This design was run with modified .lib files in place of the original ASAP7 PDK's. Gate delays, capacitances and power were changed (see the excerpt below), so these are not the results of the original ASAP7. The PDK's .lef, .gds and wire RC files are unchanged.

## src/rtl/snn_pkg.sv

```systemverilog
// Shared sizes, packet layout and FSM encoding
// for the ifmap load-and-stream path.
package snn_pkg;

  localparam int DEPTH_I     = 25;
  localparam int DEPTH_F     = 5;
  localparam int ADDR_WIDTH  = 10;
  localparam int PACK_WIDTH  = 64;
  localparam int OUT_ROWS    = DEPTH_I - DEPTH_F + 1;
  localparam int NUM_PACKETS = OUT_ROWS * DEPTH_F;
  localparam int NUM_CELLS   = DEPTH_I * DEPTH_I;

  localparam int MAP1_LSB = 0;
  localparam int MAP2_LSB = 25;
  localparam int ROW_LSB  = 50;
  localparam int OROW_LSB = 55;
  localparam int PAD_LSB  = 60;

  typedef logic [DEPTH_I-1:0] ifmap_row_t;

  typedef enum logic [1:0] {
    ST_LOAD = 2'd0,
    ST_SEND = 2'd1,
    ST_DONE = 2'd2
  } state_t;

  function automatic logic [PACK_WIDTH-1:0] pack_packet(
    input ifmap_row_t m1,
    input ifmap_row_t m2,
    input logic [4:0] r,
    input logic [4:0] o
  );
    return {4'b0, o, r, m2, m1};
  endfunction

endpackage

```

## src/rtl/ifmap_bitmap_store.sv

```systemverilog
// Two 25x25 spike bitmaps with a bit write port and a
// row read port that already reflects a same-cycle write.
module ifmap_bitmap_store
  import snn_pkg::*;
(
  input  logic                  clk,
  input  logic                  reset,
  input  logic                  wr_en,
  input  logic [1:0]            wr_ts,
  input  logic [ADDR_WIDTH-1:0] wr_addr,
  input  logic                  wr_data,
  input  logic [4:0]            rd_row,
  output ifmap_row_t            rd_row1,
  output ifmap_row_t            rd_row2
);

  ifmap_row_t map1 [DEPTH_I];
  ifmap_row_t map2 [DEPTH_I];

  logic       wr_ok;
  logic       ts_ok;
  logic       addr_ok;
  logic [4:0] wr_row;
  logic [4:0] wr_col;

  assign ts_ok   = (wr_ts == 2'd1) || (wr_ts == 2'd2);
  assign addr_ok = wr_addr < ADDR_WIDTH'(NUM_CELLS);
  assign wr_ok   = wr_en && ts_ok && addr_ok;
  assign wr_row  = 5'(wr_addr / ADDR_WIDTH'(DEPTH_I));
  assign wr_col  = 5'(wr_addr % ADDR_WIDTH'(DEPTH_I));

  // Bit writes; reset clears both maps
  always_ff @(posedge clk) begin
    if (reset) begin
      for (int i = 0; i < DEPTH_I; i++) begin
        map1[i] <= '0;
        map2[i] <= '0;
      end
    end else if (wr_ok) begin
      if (wr_ts == 2'd1) map1[wr_row][wr_col] <= wr_data;
      else               map2[wr_row][wr_col] <= wr_data;
    end
  end

  // Row read with forwarding of a write landing this edge
  always_comb begin
    rd_row1 = map1[rd_row];
    rd_row2 = map2[rd_row];
    if (wr_ok && (wr_row == rd_row)) begin
      if (wr_ts == 2'd1) rd_row1[wr_col] = wr_data;
      else               rd_row2[wr_col] = wr_data;
    end
  end

endmodule

```

## src/rtl/ifmap_row_streamer.sv

```systemverilog
// Captures two ifmap timesteps, then streams 105 row
// packets in 5x5 convolution-window order.
module ifmap_row_streamer
  import snn_pkg::*;
(
  input  logic                  clk,
  input  logic                  reset,
  input  logic                  in_valid,
  output logic                  in_ready,
  input  logic [1:0]            in_ts,
  input  logic [ADDR_WIDTH-1:0] in_addr,
  input  logic                  in_data,
  input  logic                  ld_valid,
  output logic                  ld_ready,
  output logic                  out_valid,
  input  logic                  out_ready,
  output logic [PACK_WIDTH-1:0] out_data,
  output logic                  frame_done
);

  state_t     state;
  logic [4:0] o_cnt;
  logic [2:0] k_cnt;
  logic [4:0] o_nxt;
  logic [2:0] k_nxt;
  logic [4:0] r_nxt;
  logic       wr_hs;
  logic       ld_hs;
  logic       out_hs;
  logic       last_pkt;
  ifmap_row_t row1;
  ifmap_row_t row2;

  assign in_ready = (state == ST_LOAD) && !reset;
  assign ld_ready = (state == ST_LOAD) && !reset;
  assign wr_hs    = in_valid && in_ready;
  assign ld_hs    = ld_valid && ld_ready;
  assign out_hs   = out_valid && out_ready;
  assign last_pkt = (o_cnt == 5'(OUT_ROWS - 1))
                 && (k_cnt == 3'(DEPTH_F - 1));

  // Window position of the packet to load next
  always_comb begin
    o_nxt = '0;
    k_nxt = '0;
    if (state == ST_SEND) begin
      if (k_cnt == 3'(DEPTH_F - 1)) begin
        k_nxt = '0;
        o_nxt = o_cnt + 5'd1;
      end else begin
        k_nxt = k_cnt + 3'd1;
        o_nxt = o_cnt;
      end
    end
    r_nxt = o_nxt + 5'(k_nxt);
  end

  ifmap_bitmap_store u_store (
    .clk     (clk),
    .reset   (reset),
    .wr_en   (wr_hs),
    .wr_ts   (in_ts),
    .wr_addr (in_addr),
    .wr_data (in_data),
    .rd_row  (r_nxt),
    .rd_row1 (row1),
    .rd_row2 (row2)
  );

  // FSM, window counters and packet register
  always_ff @(posedge clk) begin
    if (reset) begin
      state      <= ST_LOAD;
      o_cnt      <= '0;
      k_cnt      <= '0;
      out_valid  <= 1'b0;
      out_data   <= '0;
      frame_done <= 1'b0;
    end else begin
      unique case (state)
        ST_LOAD: begin
          frame_done <= 1'b0;
          if (ld_hs) begin
            state     <= ST_SEND;
            out_valid <= 1'b1;
            out_data  <= pack_packet(row1, row2,
                                     r_nxt, o_nxt);
          end
        end
        ST_SEND: begin
          if (out_hs) begin
            if (last_pkt) begin
              state      <= ST_DONE;
              out_valid  <= 1'b0;
              out_data   <= '0;
              frame_done <= 1'b1;
              o_cnt      <= '0;
              k_cnt      <= '0;
            end else begin
              o_cnt    <= o_nxt;
              k_cnt    <= k_nxt;
              out_data <= pack_packet(row1, row2,
                                      r_nxt, o_nxt);
            end
          end
        end
        ST_DONE: begin
          frame_done <= 1'b0;
          state      <= ST_LOAD;
        end
        default: begin
          state <= ST_LOAD;
        end
      endcase
    end
  end

endmodule

```

## config.mk

```make
export PLATFORM = asap7
export DESIGN_NAME = ifmap_row_streamer
export DESIGN_NICKNAME = d
export VERILOG_FILES = /design/src/rtl/snn_pkg.sv /design/src/rtl/ifmap_bitmap_store.sv /design/src/rtl/ifmap_row_streamer.sv
export SDC_FILE = /design/constraint.sdc
export NUM_CORES = 2
export LEC_CHECK = 0
export ABC_AREA = 1
export BC_NLDM_LIB_FILES = /design/modified/asap7sc7p5t_AO_RVT_FF_nldm_211120.lib /design/modified/asap7sc7p5t_INVBUF_RVT_FF_nldm_220122.lib /design/modified/asap7sc7p5t_OA_RVT_FF_nldm_211120.lib /design/modified/asap7sc7p5t_SIMPLE_RVT_FF_nldm_211120.lib /design/modified/asap7sc7p5t_SEQ_RVT_FF_nldm_220123.lib
export BUFFER_PORTS_ARGS = -buffer_cell BUFx4_ASAP7_75t_R
export CAP_MARGIN = 20
export CORE_UTILIZATION = 60
export CORNER = BC
export DETAILED_ROUTE_END_ITERATION = 16
export GPL_TIMING_DRIVEN = 0
export PLACE_DENSITY = 0.86
export SLEW_MARGIN = 20
export SYNTH_ARGS = -nofsm -noshare
export SYNTH_HDL_FRONTEND = slang
export SYNTH_SLANG_ARGS = --single-unit
export TNS_END_PERCENT = 30
```

## constraint.sdc

```tcl
# times in ps, capacitances in fF
create_clock -name clk -period 690 [get_ports clk]
set_clock_uncertainty 15 [all_clocks]
set_input_delay 34.5 -clock clk [delete_from_list [all_inputs] [get_ports clk]]
set_output_delay 34.5 -clock clk [all_outputs]
set_load 10 [all_outputs]
```

## asap7_excerpts/config.mk

```make
# From asap7/config.mk (excerpt)
# The design's config.mk overrides what is set with ?=.
export DONT_USE_CELLS          = *x1p*_ASAP7* *xp*_ASAP7*
export DONT_USE_CELLS          += SDF* ICG*
export IO_PLACER_H             ?= M4
export IO_PLACER_V             ?= M5
export MIN_ROUTING_LAYER       ?= M2
export MIN_CLK_ROUTING_LAYER   ?= M4
export MAX_ROUTING_LAYER       ?= M7
```

## asap7_excerpts/tech.lef

```lef
# From asap7/lef/asap7_tech_1x_201209.lef (excerpt)
LAYER M2
  TYPE ROUTING ;
  DIRECTION HORIZONTAL ;
  WIDTH 0.018 ;
  PITCH 0.045 0.036 ;
END M2
LAYER M3
  TYPE ROUTING ;
  DIRECTION VERTICAL ;
  PITCH 0.036 ;
  WIDTH 0.018 ;
END M3
LAYER M4
  TYPE ROUTING ;
  DIRECTION HORIZONTAL ;
  PITCH 0.048 ;
  WIDTH 0.024 ;
END M4
LAYER M5
  TYPE ROUTING ;
  DIRECTION VERTICAL ;
  PITCH 0.048 ;
  WIDTH 0.024 ;
END M5
LAYER M6
  TYPE ROUTING ;
  DIRECTION HORIZONTAL ;
  PITCH 0.064 ;
  WIDTH 0.032 ;
END M6
LAYER M7
  TYPE ROUTING ;
  DIRECTION VERTICAL ;
  PITCH 0.064 ;
  WIDTH 0.032 ;
  TYPE ROUTING ;
  DIRECTION VERTICAL ;
END M7
# From asap7/lef/asap7sc7p5t_28_R_1x_220121a.lef (excerpt)
SITE asap7sc7p5t
  CLASS CORE ;
  SIZE 0.054 BY 0.270 ;
END asap7sc7p5t
```

## asap7_excerpts/setRC.tcl

```tcl
# From asap7/setRC.tcl (excerpt)
# kohm/um and fF/um, for estimates until the routed wires are extracted.
set_layer_rc -layer M2 -resistance 4.62311E-02 -capacitance 1.84542E-01
set_layer_rc -layer M3 -resistance 3.63251E-02 -capacitance 1.53955E-01
set_layer_rc -layer M4 -resistance 2.03083E-02 -capacitance 1.89434E-01
set_layer_rc -layer M5 -resistance 1.93005E-02 -capacitance 1.71593E-01
set_layer_rc -layer M6 -resistance 1.18619E-02 -capacitance 1.76146E-01
set_layer_rc -layer M7 -resistance 1.25311E-02 -capacitance 1.47030E-01
set_wire_rc -signal -resistance 3.23151E-02 -capacitance 1.73323E-01
set_wire_rc -clock -resistance 5.13971E-02 -capacitance 1.44549E-01
```

## asap7_excerpts/modified/cells.lib

```liberty
/* modified .lib: these are not the original PDK's values */
/* Excerpt of the modified library that the flow read. Cells: for some kinds of gate, the type with
   the most total area after synthesis. It also covers part of the worst setup path after synthesis.
   Some of that path's arcs have their delay table, with only the index points near the path's slews
   and loads. Where several tables fit an arc's edges, the slowest sets its delay; tables that set
   no delay on this path are left out. Further tables are examples, with their first few index
   points only. Units and nominal conditions, the same in each file, are given once. Other cells,
   attributes and tables are omitted. */
/* /design/modified/asap7sc7p5t_AO_RVT_FF_nldm_211120.lib (modified) */
library (asap7sc7p5t_AO_RVT_FF_nldm_211120) {
  delay_model : table_lookup;
  capacitive_load_unit (1,ff);
  leakage_power_unit : "1pW";
  time_unit : "1ps";
  voltage_unit : "1V";
  nom_voltage : 0.77;
  lu_table_template (delay_template_7x7_x1) {
    variable_1 : input_net_transition;
    variable_2 : total_output_net_capacitance;
  }
  power_lut_template (power_template_7x7_x1) {
    variable_1 : input_transition_time;
    variable_2 : total_output_net_capacitance;
  }
  cell (AO21x1_ASAP7_75t_R) {
    area : 0.08748;
    leakage_power () {
      value : 32.806;
    }
    pin (Y) {
      direction : output;
      function : "(A1 * A2) + (B)";
      internal_power () {
        related_pin : "B";
        when : "(!A1 * !A2)";
        rise_power (power_template_7x7_x1) {
          index_1 ("5, 10");
          index_2 ("0.72, 1.44");
          values ( \
            "0.0734922, 0.0769496", \
            "0.0699634, 0.0728084" \
          );
        }
      }
    }
    pin (A1) {
      direction : input;
      capacitance : 0.576607;
      rise_capacitance : 0.576607;
      fall_capacitance : 0.568785;
    }
    pin (A2) {
      direction : input;
      capacitance : 0.589781;
      rise_capacitance : 0.589781;
      fall_capacitance : 0.589621;
    }
    pin (B) {
      direction : input;
      capacitance : 0.590051;
      rise_capacitance : 0.582941;
      fall_capacitance : 0.590051;
    }
  }
  cell (AOI21x1_ASAP7_75t_R) {
    area : 0.11664;
    pin (Y) {
      direction : output;
      function : "(!A1 * !B) + (!A2 * !B)";
      timing () {
        related_pin : "B";
        timing_sense : negative_unate;
        timing_type : combinational;
        when : "(A1 * !A2)";
        cell_fall (delay_template_7x7_x1) {
          index_1 ("10, 20");
          index_2 ("0.36, 0.72, 1.44, 2.88");
          values ( \
            "5.11277, 5.96955, 7.47229, 9.92708", \
            "6.37556, 7.52284, 9.47002, 12.5728" \
          );
        }
      }
    }
    pin (A1) {
      direction : input;
      capacitance : 1.153;
      rise_capacitance : 1.13765;
      fall_capacitance : 1.153;
    }
    pin (A2) {
      direction : input;
      capacitance : 1.01349;
      rise_capacitance : 1.01262;
      fall_capacitance : 1.01349;
    }
    pin (B) {
      direction : input;
      capacitance : 1.15471;
      rise_capacitance : 1.15471;
      fall_capacitance : 1.15239;
    }
  }
}
/* /design/modified/asap7sc7p5t_INVBUF_RVT_FF_nldm_220122.lib (modified) */
library (asap7sc7p5t_INVBUF_RVT_FF_nldm_211120) {
  lu_table_template (delay_template_7x7_x1) {
    variable_1 : input_net_transition;
    variable_2 : total_output_net_capacitance;
  }
  cell (BUFx2_ASAP7_75t_R) {
    area : 0.0729;
    leakage_power () {
      value : 39.1404;
    }
    pin (Y) {
      direction : output;
      function : "A";
    }
    pin (A) {
      direction : input;
      capacitance : 0.646287;
      rise_capacitance : 0.646287;
      fall_capacitance : 0.645911;
    }
  }
  cell (BUFx6f_ASAP7_75t_R) {
    area : 0.1458;
    pin (Y) {
      direction : output;
      function : "A";
      timing () {
        related_pin : "A";
        timing_sense : positive_unate;
        timing_type : combinational;
        cell_rise (delay_template_7x7_x1) {
          index_1 ("5, 10, 20, 40");
          index_2 ("5.76, 11.52, 23.04, 46.08");
          values ( \
            "14.0373, 17.2392, 23.12, 34.5218", \
            "15.7454, 18.9195, 24.7978, 36.1612", \
            "18.5301, 21.7179, 27.6319, 39.0185", \
            "22.3681, 25.6358, 31.5478, 42.9889" \
          );
        }
      }
    }
    pin (A) {
      direction : input;
      capacitance : 1.49314;
      rise_capacitance : 1.49314;
      fall_capacitance : 1.48917;
    }
  }
  cell (INVx1_ASAP7_75t_R) {
    area : 0.04374;
    leakage_power () {
      value : 18.5912;
    }
    pin (Y) {
      direction : output;
      function : "!A";
    }
    pin (A) {
      direction : input;
      capacitance : 0.711065;
      rise_capacitance : 0.711025;
      fall_capacitance : 0.711065;
    }
  }
  cell (INVx5_ASAP7_75t_R) {
    area : 0.10206;
    pin (Y) {
      direction : output;
      function : "!A";
      timing () {
        related_pin : "A";
        timing_sense : negative_unate;
        timing_type : combinational;
        cell_rise (delay_template_7x7_x1) {
          index_1 ("5, 10, 20, 40");
          index_2 ("11.52, 23.04");
          values ( \
            "8.92843, 14.7915", \
            "10.5074, 16.4167", \
            "13.6505, 19.7067", \
            "18.1762, 25.8989" \
          );
        }
      }
    }
    pin (A) {
      direction : input;
      capacitance : 3.35756;
      rise_capacitance : 3.35756;
      fall_capacitance : 3.35102;
    }
  }
}
/* /design/modified/asap7sc7p5t_OA_RVT_FF_nldm_211120.lib (modified) */
library (asap7sc7p5t_OA_RVT_FF_nldm_211120) {
  lu_table_template (delay_template_7x7_x1) {
    variable_1 : input_net_transition;
    variable_2 : total_output_net_capacitance;
  }
  cell (OA21x2_ASAP7_75t_R) {
    area : 0.10206;
    leakage_power () {
      value : 50.909;
    }
    pin (Y) {
      direction : output;
      function : "(A1 * B) + (A2 * B)";
      timing () {
        related_pin : "A1";
        timing_sense : positive_unate;
        timing_type : combinational;
        cell_rise (delay_template_7x7_x1) {
          index_1 ("5, 10");
          index_2 ("1.44, 2.88");
          values ( \
            "16.7269, 19.4333", \
            "18.2899, 20.9969" \
          );
        }
      }
    }
    pin (A1) {
      direction : input;
      capacitance : 0.612173;
      rise_capacitance : 0.604019;
      fall_capacitance : 0.612173;
    }
    pin (A2) {
      direction : input;
      capacitance : 0.642005;
      rise_capacitance : 0.642005;
      fall_capacitance : 0.641937;
    }
    pin (B) {
      direction : input;
      capacitance : 0.629958;
      rise_capacitance : 0.629958;
      fall_capacitance : 0.622959;
    }
  }
}
/* /design/modified/asap7sc7p5t_SIMPLE_RVT_FF_nldm_211120.lib (modified) */
library (asap7sc7p5t_SIMPLE_RVT_FF_nldm_250407) {
  lu_table_template (delay_template_7x7) {
    variable_1 : input_net_transition;
    variable_2 : total_output_net_capacitance;
  }
  power_lut_template (power_template_7x7) {
    variable_1 : input_transition_time;
    variable_2 : total_output_net_capacitance;
  }
  cell (AND2x2_ASAP7_75t_R) {
    area : 0.08748;
    pin (Y) {
      direction : output;
      function : "(A * B)";
      timing () {
        related_pin : "A";
        timing_sense : positive_unate;
        timing_type : combinational;
        cell_rise (delay_template_7x7) {
          index_1 ("5, 10, 20, 40");
          index_2 ("1.44, 2.88, 5.76");
          values ( \
            "16.1258, 18.887, 23.6501", \
            "17.2021, 19.9607, 24.7176", \
            "19.1231, 21.8963, 26.6672", \
            "21.8858, 24.7138, 29.5694" \
          );
        }
      }
    }
    pin (A) {
      direction : input;
      capacitance : 0.661667;
      rise_capacitance : 0.661667;
      fall_capacitance : 0.648456;
    }
    pin (B) {
      direction : input;
      capacitance : 0.675103;
      rise_capacitance : 0.674083;
      fall_capacitance : 0.675103;
    }
  }
  cell (AND3x1_ASAP7_75t_R) {
    area : 0.08748;
    cell_leakage_power : 38.0446;
    leakage_power () {
      value : 38.0446;
    }
    pin (Y) {
      direction : output;
      function : "(A * B * C)";
    }
    pin (A) {
      direction : input;
      capacitance : 0.764387;
      rise_capacitance : 0.763334;
      fall_capacitance : 0.764387;
    }
    pin (B) {
      direction : input;
      capacitance : 0.716563;
      rise_capacitance : 0.716563;
      fall_capacitance : 0.703493;
    }
    pin (C) {
      direction : input;
      capacitance : 0.755138;
      rise_capacitance : 0.755138;
      fall_capacitance : 0.741169;
    }
  }
  cell (FAx1_ASAP7_75t_R) {
    area : 0.20412;
    cell_leakage_power : 93.0752;
    leakage_power () {
      value : 93.0752;
    }
    pin (CON) {
      direction : output;
      function : "(!A * !B) + (!A * !CI) + (!B * !CI)";
      timing () {
        related_pin : "A";
        timing_sense : negative_unate;
        timing_type : combinational;
        cell_rise (delay_template_7x7) {
          index_1 ("5, 10, 20");
          index_2 ("0.72, 1.44");
          values ( \
            "11.5178, 14.6173", \
            "12.6283, 15.7383", \
            "14.6598, 17.7696" \
          );
        }
      }
    }
    pin (SN) {
      direction : output;
      function : "(A * B * !CI) + (A * !B * CI) + (!A * B * CI) + (!A * !B * !CI)";
    }
    pin (A) {
      direction : input;
      capacitance : 2.00241;
      rise_capacitance : 2.00241;
      fall_capacitance : 2.00057;
    }
    pin (B) {
      direction : input;
      capacitance : 2.19714;
      rise_capacitance : 2.19394;
      fall_capacitance : 2.19714;
    }
    pin (CI) {
      direction : input;
      capacitance : 1.61826;
      rise_capacitance : 1.61606;
      fall_capacitance : 1.61826;
    }
  }
  cell (NAND2x1_ASAP7_75t_R) {
    area : 0.08748;
    cell_leakage_power : 32.13;
    leakage_power () {
      value : 32.13;
    }
    pin (Y) {
      direction : output;
      function : "(!A) + (!B)";
      timing () {
        related_pin : "A";
        timing_sense : negative_unate;
        timing_type : combinational;
        cell_rise (delay_template_7x7) {
          index_1 ("5, 10");
          index_2 ("0.72, 1.44");
          values ( \
            "11.2447, 14.1479", \
            "13.6213, 16.5419" \
          );
        }
      }
    }
    pin (A) {
      direction : input;
      capacitance : 1.03582;
      rise_capacitance : 1.03582;
      fall_capacitance : 1.0035;
    }
    pin (B) {
      direction : input;
      capacitance : 1.03733;
      rise_capacitance : 1.03578;
      fall_capacitance : 1.03733;
    }
  }
  cell (NOR2x1_ASAP7_75t_R) {
    area : 0.08748;
    cell_leakage_power : 39.9094;
    leakage_power () {
      value : 39.9094;
    }
    pin (Y) {
      direction : output;
      function : "(!A * !B)";
      internal_power () {
        related_pin : "B";
        rise_power (power_template_7x7) {
          index_1 ("5, 10");
          index_2 ("0.72, 1.44");
          values ( \
            "0.483705, 0.494883", \
            "0.471276, 0.480547" \
          );
        }
      }
    }
    pin (A) {
      direction : input;
      capacitance : 1.15481;
      rise_capacitance : 1.11592;
      fall_capacitance : 1.15481;
    }
    pin (B) {
      direction : input;
      capacitance : 1.17044;
      rise_capacitance : 1.17044;
      fall_capacitance : 1.16836;
    }
  }
  cell (NOR2x2_ASAP7_75t_R) {
    area : 0.1458;
    pin (Y) {
      direction : output;
      function : "(!A * !B)";
      timing () {
        related_pin : "B";
        timing_sense : negative_unate;
        timing_type : combinational;
        cell_rise (delay_template_7x7) {
          index_1 ("5, 10");
          index_2 ("2.88, 5.76");
          values ( \
            "6.69769, 9.85832", \
            "7.95099, 11.1254" \
          );
        }
      }
    }
    pin (A) {
      direction : input;
      capacitance : 2.23481;
      rise_capacitance : 2.16111;
      fall_capacitance : 2.23481;
    }
    pin (B) {
      direction : input;
      capacitance : 2.36017;
      rise_capacitance : 2.36017;
      fall_capacitance : 2.3557;
    }
  }
  cell (OR3x1_ASAP7_75t_R) {
    area : 0.08748;
    cell_leakage_power : 46.5963;
    leakage_power () {
      value : 46.5963;
    }
    pin (Y) {
      direction : output;
      function : "(A) + (B) + (C)";
      timing () {
        related_pin : "A";
        timing_sense : positive_unate;
        timing_type : combinational;
        cell_rise (delay_template_7x7) {
          index_1 ("5, 10, 20");
          index_2 ("0.72, 1.44");
          values ( \
            "9.18669, 11.1008", \
            "10.4808, 12.3974", \
            "12.2485, 14.1927" \
          );
        }
      }
    }
    pin (A) {
      direction : input;
      capacitance : 0.673306;
      rise_capacitance : 0.673306;
      fall_capacitance : 0.672041;
    }
    pin (B) {
      direction : input;
      capacitance : 0.631583;
      rise_capacitance : 0.619504;
      fall_capacitance : 0.631583;
    }
    pin (C) {
      direction : input;
      capacitance : 0.665656;
      rise_capacitance : 0.652158;
      fall_capacitance : 0.665656;
    }
  }
  cell (TIELOx1_ASAP7_75t_R) {
    area : 0.04374;
    cell_leakage_power : 1.04646;
    leakage_power () {
      value : 1.04646;
    }
    pin (L) {
      direction : output;
      function : "0";
    }
  }
  cell (XOR2x2_ASAP7_75t_R) {
    area : 0.16038;
    cell_leakage_power : 108.827;
    leakage_power () {
      value : 108.827;
    }
    pin (Y) {
      direction : output;
      function : "(A * !B) + (!A * B)";
      timing () {
        related_pin : "A";
        timing_sense : non_unate;
        timing_type : combinational;
        cell_fall (delay_template_7x7) {
          index_1 ("40, 80");
          index_2 ("2.88, 5.76, 11.52, 23.04");
          values ( \
            "24.5713, 27.9266, 33.6915, 44.416", \
            "30.6064, 34.0622, 39.9517, 50.7473" \
          );
        }
      }
    }
    pin (A) {
      direction : input;
      capacitance : 1.19499;
      rise_capacitance : 1.10246;
      fall_capacitance : 1.19499;
    }
    pin (B) {
      direction : input;
      capacitance : 1.29809;
      rise_capacitance : 1.29809;
      fall_capacitance : 1.29024;
    }
  }
}
/* /design/modified/asap7sc7p5t_SEQ_RVT_FF_nldm_220123.lib (modified) */
library (asap7sc7p5t_SEQ_RVT_FF_nldm_220123) {
  lu_table_template (delay_template_7x7) {
    variable_1 : input_net_transition;
    variable_2 : total_output_net_capacitance;
  }
  power_lut_template (passive_power_template_7x1) {
    variable_1 : input_transition_time;
  }
  cell (DFFHQNx1_ASAP7_75t_R) {
    area : 0.2916;
    leakage_power () {
      value : 67.8141;
    }
    pin (QN) {
      direction : output;
      function : "IQN";
      timing () {
        related_pin : "CLK";
        timing_sense : non_unate;
        timing_type : rising_edge;
        cell_rise (delay_template_7x7) {
          index_1 ("5, 10");
          index_2 ("0.72, 1.44, 2.88");
          values ( \
            "38.143, 41.9074, 48.0622", \
            "39.9204, 43.6398, 49.8016" \
          );
        }
      }
    }
    pin (CLK) {
      direction : input;
      capacitance : 0.579431;
      rise_capacitance : 0.574368;
      fall_capacitance : 0.579431;
      internal_power () {
        when : "(!D * !QN)";
        fall_power (passive_power_template_7x1) {
          index_1 ("5, 10, 20");
          values ( \
            "0.481759, 0.47787, 0.474409" \
          );
        }
      }
    }
    pin (D) {
      direction : input;
      capacitance : 0.689698;
      rise_capacitance : 0.689698;
      fall_capacitance : 0.687374;
    }
    ff (IQN,IQNN) {
      clocked_on : "CLK";
      next_state : "!D";
    }
  }
}
```

# results with the modified .lib
---- Word level (Yosys, flattened, before mapping) ----
Memories as Yosys holds them, arrays and structs flattened.
Index checks and enable logic that the tools add are counted.
word-level totals
  register bits after elaboration ......... 76
  latch bits .............................. 0
  input port bits ......................... 18
  word-level logic and storage cells ...... 93
  bits in read-only memories .............. 0
  memory bits (writable) .................. 1250
  memories ................................ 2
memories
  name          words  width  rd ports  clocked after memory_dff  write ports  line                      text
  u_store.map1  25     25     1         0                         25           ifmap_bitmap_store.sv:17  ifmap_row_t map1 [DEPTH_I];
  u_store.map2  25     25     1         0                         25           ifmap_bitmap_store.sv:18  ifmap_row_t map2 [DEPTH_I];
operators by class
  order comparisons ....................... 3
  multiply operators ...................... 0
  mux-type cells .......................... 45
  equal/unequal tests ..................... 10
  bitwise operators ....................... 0
  reductions and logical operators ........ 22
  add/sub/neg operators ................... 3
  divide/modulo/power cells ............... 2
  shifts and indexed selects .............. 0
operators by type and width
  operator                 count
  $mux W25                 10
  $mux W64                 2
  $pmux W64 S2             1
  $mux W60                 1
  $bwmux W25               2
  $reduce_or A25 Y1        2
  $mux W5                  5
  $mux W1                  14
  $div A10 B5 Y10 const B  1
  $lt A10 B10 Y1 const B   1
  $mod A10 B5 Y10 const B  1
  $logic_and A1 B1 Y1      9
  $mux W3                  3
  $reduce_and A3 Y1        3
  $lt A5 B6 Y1 const B     1
  $mux W2                  3
  $ne A2 B2 Y1 const B     3
  $add A5 B1 Y5 const B    1
  $add A5 B3 Y5            1
  $demux W1 S5             1
  $eq A5 B5 Y1             1
  $eq A5 B5 Y1 const B     1
  $ge A5 B1 Y1 const B     1
  $eq A2 B1 Y1 const B     2
  other kinds (12)         15

---- Longest topological paths before layout ----
  depth after elaboration ................. 11
  gate-level depth with buffers ........... 36
  mapped depth without buffers ............ 34

---- Hierarchy ----
Synthesis repeated with hierarchy kept, for this count alone.
unflattened totals
  cells, all modules ...................... 10074
  area, all modules ....................... 1226.207 um^2
modules (own cells, without submodules)
  module              cells each  instances  area each (um^2)
  ifmap_bitmap_store  9691        1          1176.373
  ifmap_row_streamer  383         1          49.834

---- Worst setup path after synthesis ----
OpenSTA, ideal clock, no wires.
  path kind ............................... input to register
  start point ............................. input in_addr[9]
  end point ............................... memory u_store.map2[11][8] (netlist bit)
  arrival time ............................ 594.9 ps
  slack ................................... 62.9 ps
  library setup time ...................... 17.2 ps
  cell stages on the path ................. 34
  buffers on the path ..................... 3
  required time ........................... 657.8 ps
  cell sequence ........................... INVx2 -> NOR2x2 -> AND2x2 -> NOR2x1 -> INVx1 -> AOI21x1 -> AOI21x1 -> XOR2x2 -> NOR3x2 -> INVx3 -> AOI21x1 -> XOR2x2 -> NOR3x1 -> INVx2 -> AOI21x1 -> XOR2x2 -> NOR2x2 -> AOI21x1 -> NOR2x2 -> XOR2x2 -> AOI21x1 -> AOI21x1 -> BUFx6f -> XOR2x2 -> NOR2x2 -> INVx5 -> BUFx12f -> NOR3x2 -> INVx3 -> BUFx6f -> NOR2x1 -> NOR2x1 -> AOI21x1 -> INVx1
RTL lines
  what                line                      text
  start: declaration  ifmap_row_streamer.sv:11  input logic [ADDR_WIDTH-1:0] in_addr,
  end: declaration    ifmap_bitmap_store.sv:18

---- Cells and area after synthesis, for the excerpt's cell types ----
cells by type
  cell              count  area of all instances (um^2)
  DFFHQNx1          1322   385.495
  NOR2x1            2752   240.745
  AO21x1            2191   191.669
  AOI21x1           1511   176.243
  INVx1             1687   73.789
  BUFx2             855    62.330
  AND3x1            263    23.007
  BUFx6f            38     5.540
  OA21x2            39     3.980
  OR3x1             42     3.674
  XOR2x2            22     3.528
  NOR2x2            19     2.770
  NAND2x1           27     2.362
  AND2x2            18     1.575
  INVx5             13     1.327
  FAx1              1      0.204
  TIELOx1           1      0.044
  other types (29)  666    90.746
  all cells         11467  1269.029

---- Cell delays on the worst setup path before layout ----
OpenSTA, ideal clock, no wires.
start of the path
  path kind ............................... input to register
  arrival at the input port ............... 34.5 ps
arcs
  cell             timing arc  edges       input slew (ps)  output load (fF)  arc delay (ps)  arrival at the output (ps)
  INVx2            A->Y        rise->fall  0.0              4.15              5.9             40.4
  NOR2x2           B->Y        fall->rise  9.9              3.03              8.1             48.5
  AND2x2           A->Y        rise->rise  10.9             2.32              19.1            67.5
  NOR2x1           B->Y        rise->fall  12.1             0.71              6.2             73.7
  INVx1            A->Y        fall->rise  7.2              2.45              10.0            83.7
  AOI21x1          B->Y        rise->fall  15.7             2.68              11.0            94.7
  AOI21x1          A2->Y       fall->rise  17.2             8.39              27.7            122.4
  XOR2x2           A->Y        rise->fall  49.3             6.82              30.4            152.9
  NOR3x2           A->Y        fall->rise  17.4             3.63              10.8            163.7
  INVx3            A->Y        rise->fall  15.8             2.83              7.1             170.7
  AOI21x1          A2->Y       fall->rise  8.2              7.37              23.3            194.0
  XOR2x2           A->Y        rise->fall  43.8             5.27              27.9            222.0
  [10 not listed]  n/a         n/a         n/a              n/a               n/a             n/a
  BUFx6f           A->Y        rise->rise  17.9             16.04             23.5            432.8
  XOR2x2           A->Y        rise->rise  21.5             7.45              29.1            461.9
  NOR2x2           B->Y        rise->fall  20.6             5.31              12.6            474.5
  INVx5            A->Y        fall->rise  16.2             22.32             18.1            492.6
  BUFx12f          A->Y        rise->rise  28.6             16.80             22.5            515.1
  NOR3x2           B->Y        rise->fall  15.2             2.04              10.1            525.2
  INVx3            A->Y        fall->rise  21.6             8.84              15.6            540.8
  BUFx6f           A->Y        rise->rise  21.0             11.70             22.0            562.8
  NOR2x1           B->Y        rise->fall  16.8             2.18              10.5            573.3
  NOR2x1           B->Y        fall->rise  18.2             1.15              8.6             582.0
  AOI21x1          B->Y        rise->fall  11.1             0.71              6.1             588.1
  INVx1            A->Y        fall->rise  13.2             0.69              6.8             594.9
end of the path
  arrival time ............................ 594.9 ps
  required time ........................... 657.8 ps
  slack ................................... 62.9 ps

# results with the modified .lib
==> key figures <==
Layout
  – Nets: between 10,000 and 15,000
  – N_diodes: 0
  – Finished Layout Cells: 12,120
  – Share of cells above drive strength 1: 0.1407
  – Most common cell after layout, fill and taps aside: NOR2x1
  – Area delta synth->final: 4.684%
  – FILL cells: 10,350
  – Most frequent cells in the layout: NOR2x1 (2,751), AO21x1 (2,191), INVx1 (1,686)
  – Fin util: 0.6298

Critical path
  – Crit path max-delay cell type: NOR2x1
  – Setup crit start kind: input pin
  – Slowest stage delay, CP: 62 ps
  – Worst Setup SP: in_addr[9]
  – Worst reg2reg setup slack: 83 ps
  – CP Capture Type: flop
  – Crit-path most repeated cell: AOI21x1
  – Worst setup path category: input pin to flop
  – CP Max Fanout: 10
  – RR Endpoint: out_data[28]
  – Critical Path AT: 766 ps
  – Reg2Reg Depth: 19
  – R2R Path Start: k_cnt[2]
  – WP data required: 755 ps

Yosys
  – Flops & latches, synth: 1,322
  – Main synth FF type: DFFHQNx1
  – Post-synth top area cell: DFFHQNx1
  – Seq/Total Area, Yosys: 0.3038
  – Gate Count Post-Synth: 11,470
  – Total number of yosys warnings: 2
  – Xor/xnor share of the synthesized area: 0.002907
  – Post-synthesis simple-gate area fraction: 0.2360
  – Synthesized area: 1269 um^2
  – Main area contributors after synthesis: DFFHQNx1 (30%), NOR2x1 (19%), AO21x1 (15%)
  – Syn_area_per_cell: 0.1107 um^2
  – Synth async-reset ratio: 0
  – Cell variety after synth: 46
  – Largest family of logic cells by synthesized area: compound AO/OA/AOI/OAI gates
  – Yosys top cell area share: 0.3038
  – Adder-cell share of the synthesized area: 0.0001608
  – Area fraction in compound gates after synthesis: 0.3252

Hold path
  – Hold path cells: 8
  – HP Start: in_addr[0]
  – Hold Crit Endpoint: out_data[44]
  – Hold Crit Class: input pin to flop

Pwr
  – Combinational power share: 0.313
  – Sequential fraction of design power: 0.314
  – Switching part of the total: 0.4675
  – Leak Pwr: 404.7 nW
  – Worst VDD drop: approximately 6.4 mV
  – Internal: 3.229 mW
  – Pwr per Cell Area: 4566 nW/um^2
  – Pwr Total: 6.065 mW
  – NetSw: 2.836 mW
  – Power share of the clock group: 0.374

Clocking
  – CTS HTree Levels: 3
  – CTS tree: done
  – Max Root-Sink Buffers: 3
  – TritonCTS buffer count: 67
  – Clock latency on the worst-skew pair: approximately 100 ps
  – CTS root buffer: BUFx16f
  – Clock-pin slew on the worst setup and hold paths: 19 ps
  – Clock Sink Count: 1,322
  – Post-CTS Repair Setup Buffers: 0

Timing
  – Worst setup margin: -10.60 ps
  – Achievable Freq: 1.427 GHz
  – Slew @ Worst Pin: 116.5 ps
  – Final setup fails: 16
  – Final Cycle Share: 1.015
  – Headroom to the max-slew limit: 0.6359
  – Slew Viols, Final: 0
  – Minimum clock period: around 700 ps
  – RSZ-0062 raised after global routing: true
  – Final Hold Viols: 0

GRT
  – Global-route wire length before repair: a little under 70,000 um
  – Number of global-route vias before repair: 94,670
  – Largest net degree at the start of global routing: 28
  – Gr usage total: 0.2573
  – Residual overflow from global routing: 0

Routing
  – Post-DR wirelength/cell: around 4.3 um
  – Number of DRC markers in iteration 0: 3,303
  – Drt pass-1 iters: 8
  – DRC: 0
  – Total number of vias: 112,700
  – Drt total wl: between 50,000 and 60,000 um
  – Antenna-violating nets left: 0
  – Via/cell ratio: 9.297

Die
  – Die area: 2303 um^2
  – Die width: 47.99 um
  – Initial Util: 0.6016
  – Chip height: 47.99 um
  – Io pins: 86
  – Core Region: 2109 um^2
  – Cell Rows: 170

Job
  – Total of max-cap violations: 0

Place
  – PortBufs: 79
  – Dpl ws: -103.4 ps
  – GP Congestion: ~0.8
  – Placed instance count: 11,980
  – Hpwl dp: around 40,000 um

Outcome
  – Status: finished, violations left
  – Violated checks: setup timing
## metal layers
layer / global-route usage / routed length (um) / vias up
M2: 0.4726 / 11430 / 56480
M5: 0.1672 / 5811 / 695
M6: 0.0009303 / 807 / 30
M3: 0.4534 / 21090 / 15070
M7: 0.0006429 / 40 / -
M4: 0.1943 / 12590 / 3727
M1: - / - / 36660
## per-stage QoR
step                instance area [um^2]  hold WS (ps)  setup TNS, ps
global route                        1328         11.07         -128.0
CTS                                 1328        0.5876              0
floorplan                           1269         21.61              0
global placement                    1290         22.31         -26551
detailed placement                  1290         22.68         -40862
finish                              1328         9.976         -115.8
## power groups by stage
stage,combinational (mW),sequential (mW),clock (mW)
final,1.90,1.90,2.27
after CTS,1.81,1.91,2.20
after global routing,1.87,1.90,2.28
after detailed placement,1.80,1.98,0
after floorplan,1.41,1.98,0
after global placement,1.78,1.98,0
## cell usage after synthesis, types with 37 or more instances
master / n
NOR3x2: 44
BUFx2: 855
INVx1: 1687
OR3x1: 42
NOR2x1: 2752
DFFHQNx1: 1322
AND3x1: 263
AOI22x1: 68
BUFx6f: 38
AOI21x1: 1511
BUFx12f: 37
AO221x1: 51
OA21x2: 39
AO21x2: 141
NOR3x1: 64
AO21x1: 2191
BUFx3: 105
## cells by family after synthesis
family / Yosys count
buffers and inverters: 2807
DFF: 1322
AOI/OAI and AO/OA: 4065
other: 1
xor gates and xnor gates: 23
adders and majority gates: 1
and+or+nand+nor: 3248
## worst max path at each step
stage | end | depth (start not counted)
finish | u_store.map1[19][24] | 33
detailed placement | u_store.map2[19][24] | 33
CTS | u_store.map2[19][24] | 33
global route | u_store.map2[3][10] | 33
floorplan | u_store.map2[11][8] | 34
global placement | u_store.map1[19][8] | 33
## layout make-up
| type | count | area (um^2) | share of cell area |
|---|---|---|---|
| multi-input combinational | 7337 | 716.1 | 0.5391 |
| sequential | 1322 | 385.5 | 0.2902 |
| buffer | 1040 | 87.44 | 0.06582 |
| inverter | 1767 | 79.99 | 0.06021 |
| clock buffer | 106 | 34.22 | 0.02576 |
| tap | 426 | 12.42 | 0.009351 |
| timing repair buffer | 100 | 9.594 | 0.007222 |
| clock inverter | 15 | 3.003 | 0.002261 |
| tie | 4 | 0.1750 | 0.0001317 |
## timing repair
action,in CTS,in global routing
hold buffers,21,0
setup endpoints to repair,0,49
resized for setup,0,2
hold endpoints to repair,43,0
## sequential cells by signal, indices dropped and copies added, names as in the netlist
signal        count
frame_done        1
k_cnt             3
o_cnt             5
out_data         60
out_valid         1
state             2
u_store.map1    625
u_store.map2    625
## critical path: cells and delay by family
family	cells	cell delay, ps
compound gates	8	160
xor+xnor	4	123
buf+inv	10	219
simple gates	11	203
Power figures use the tool's default switching activity.
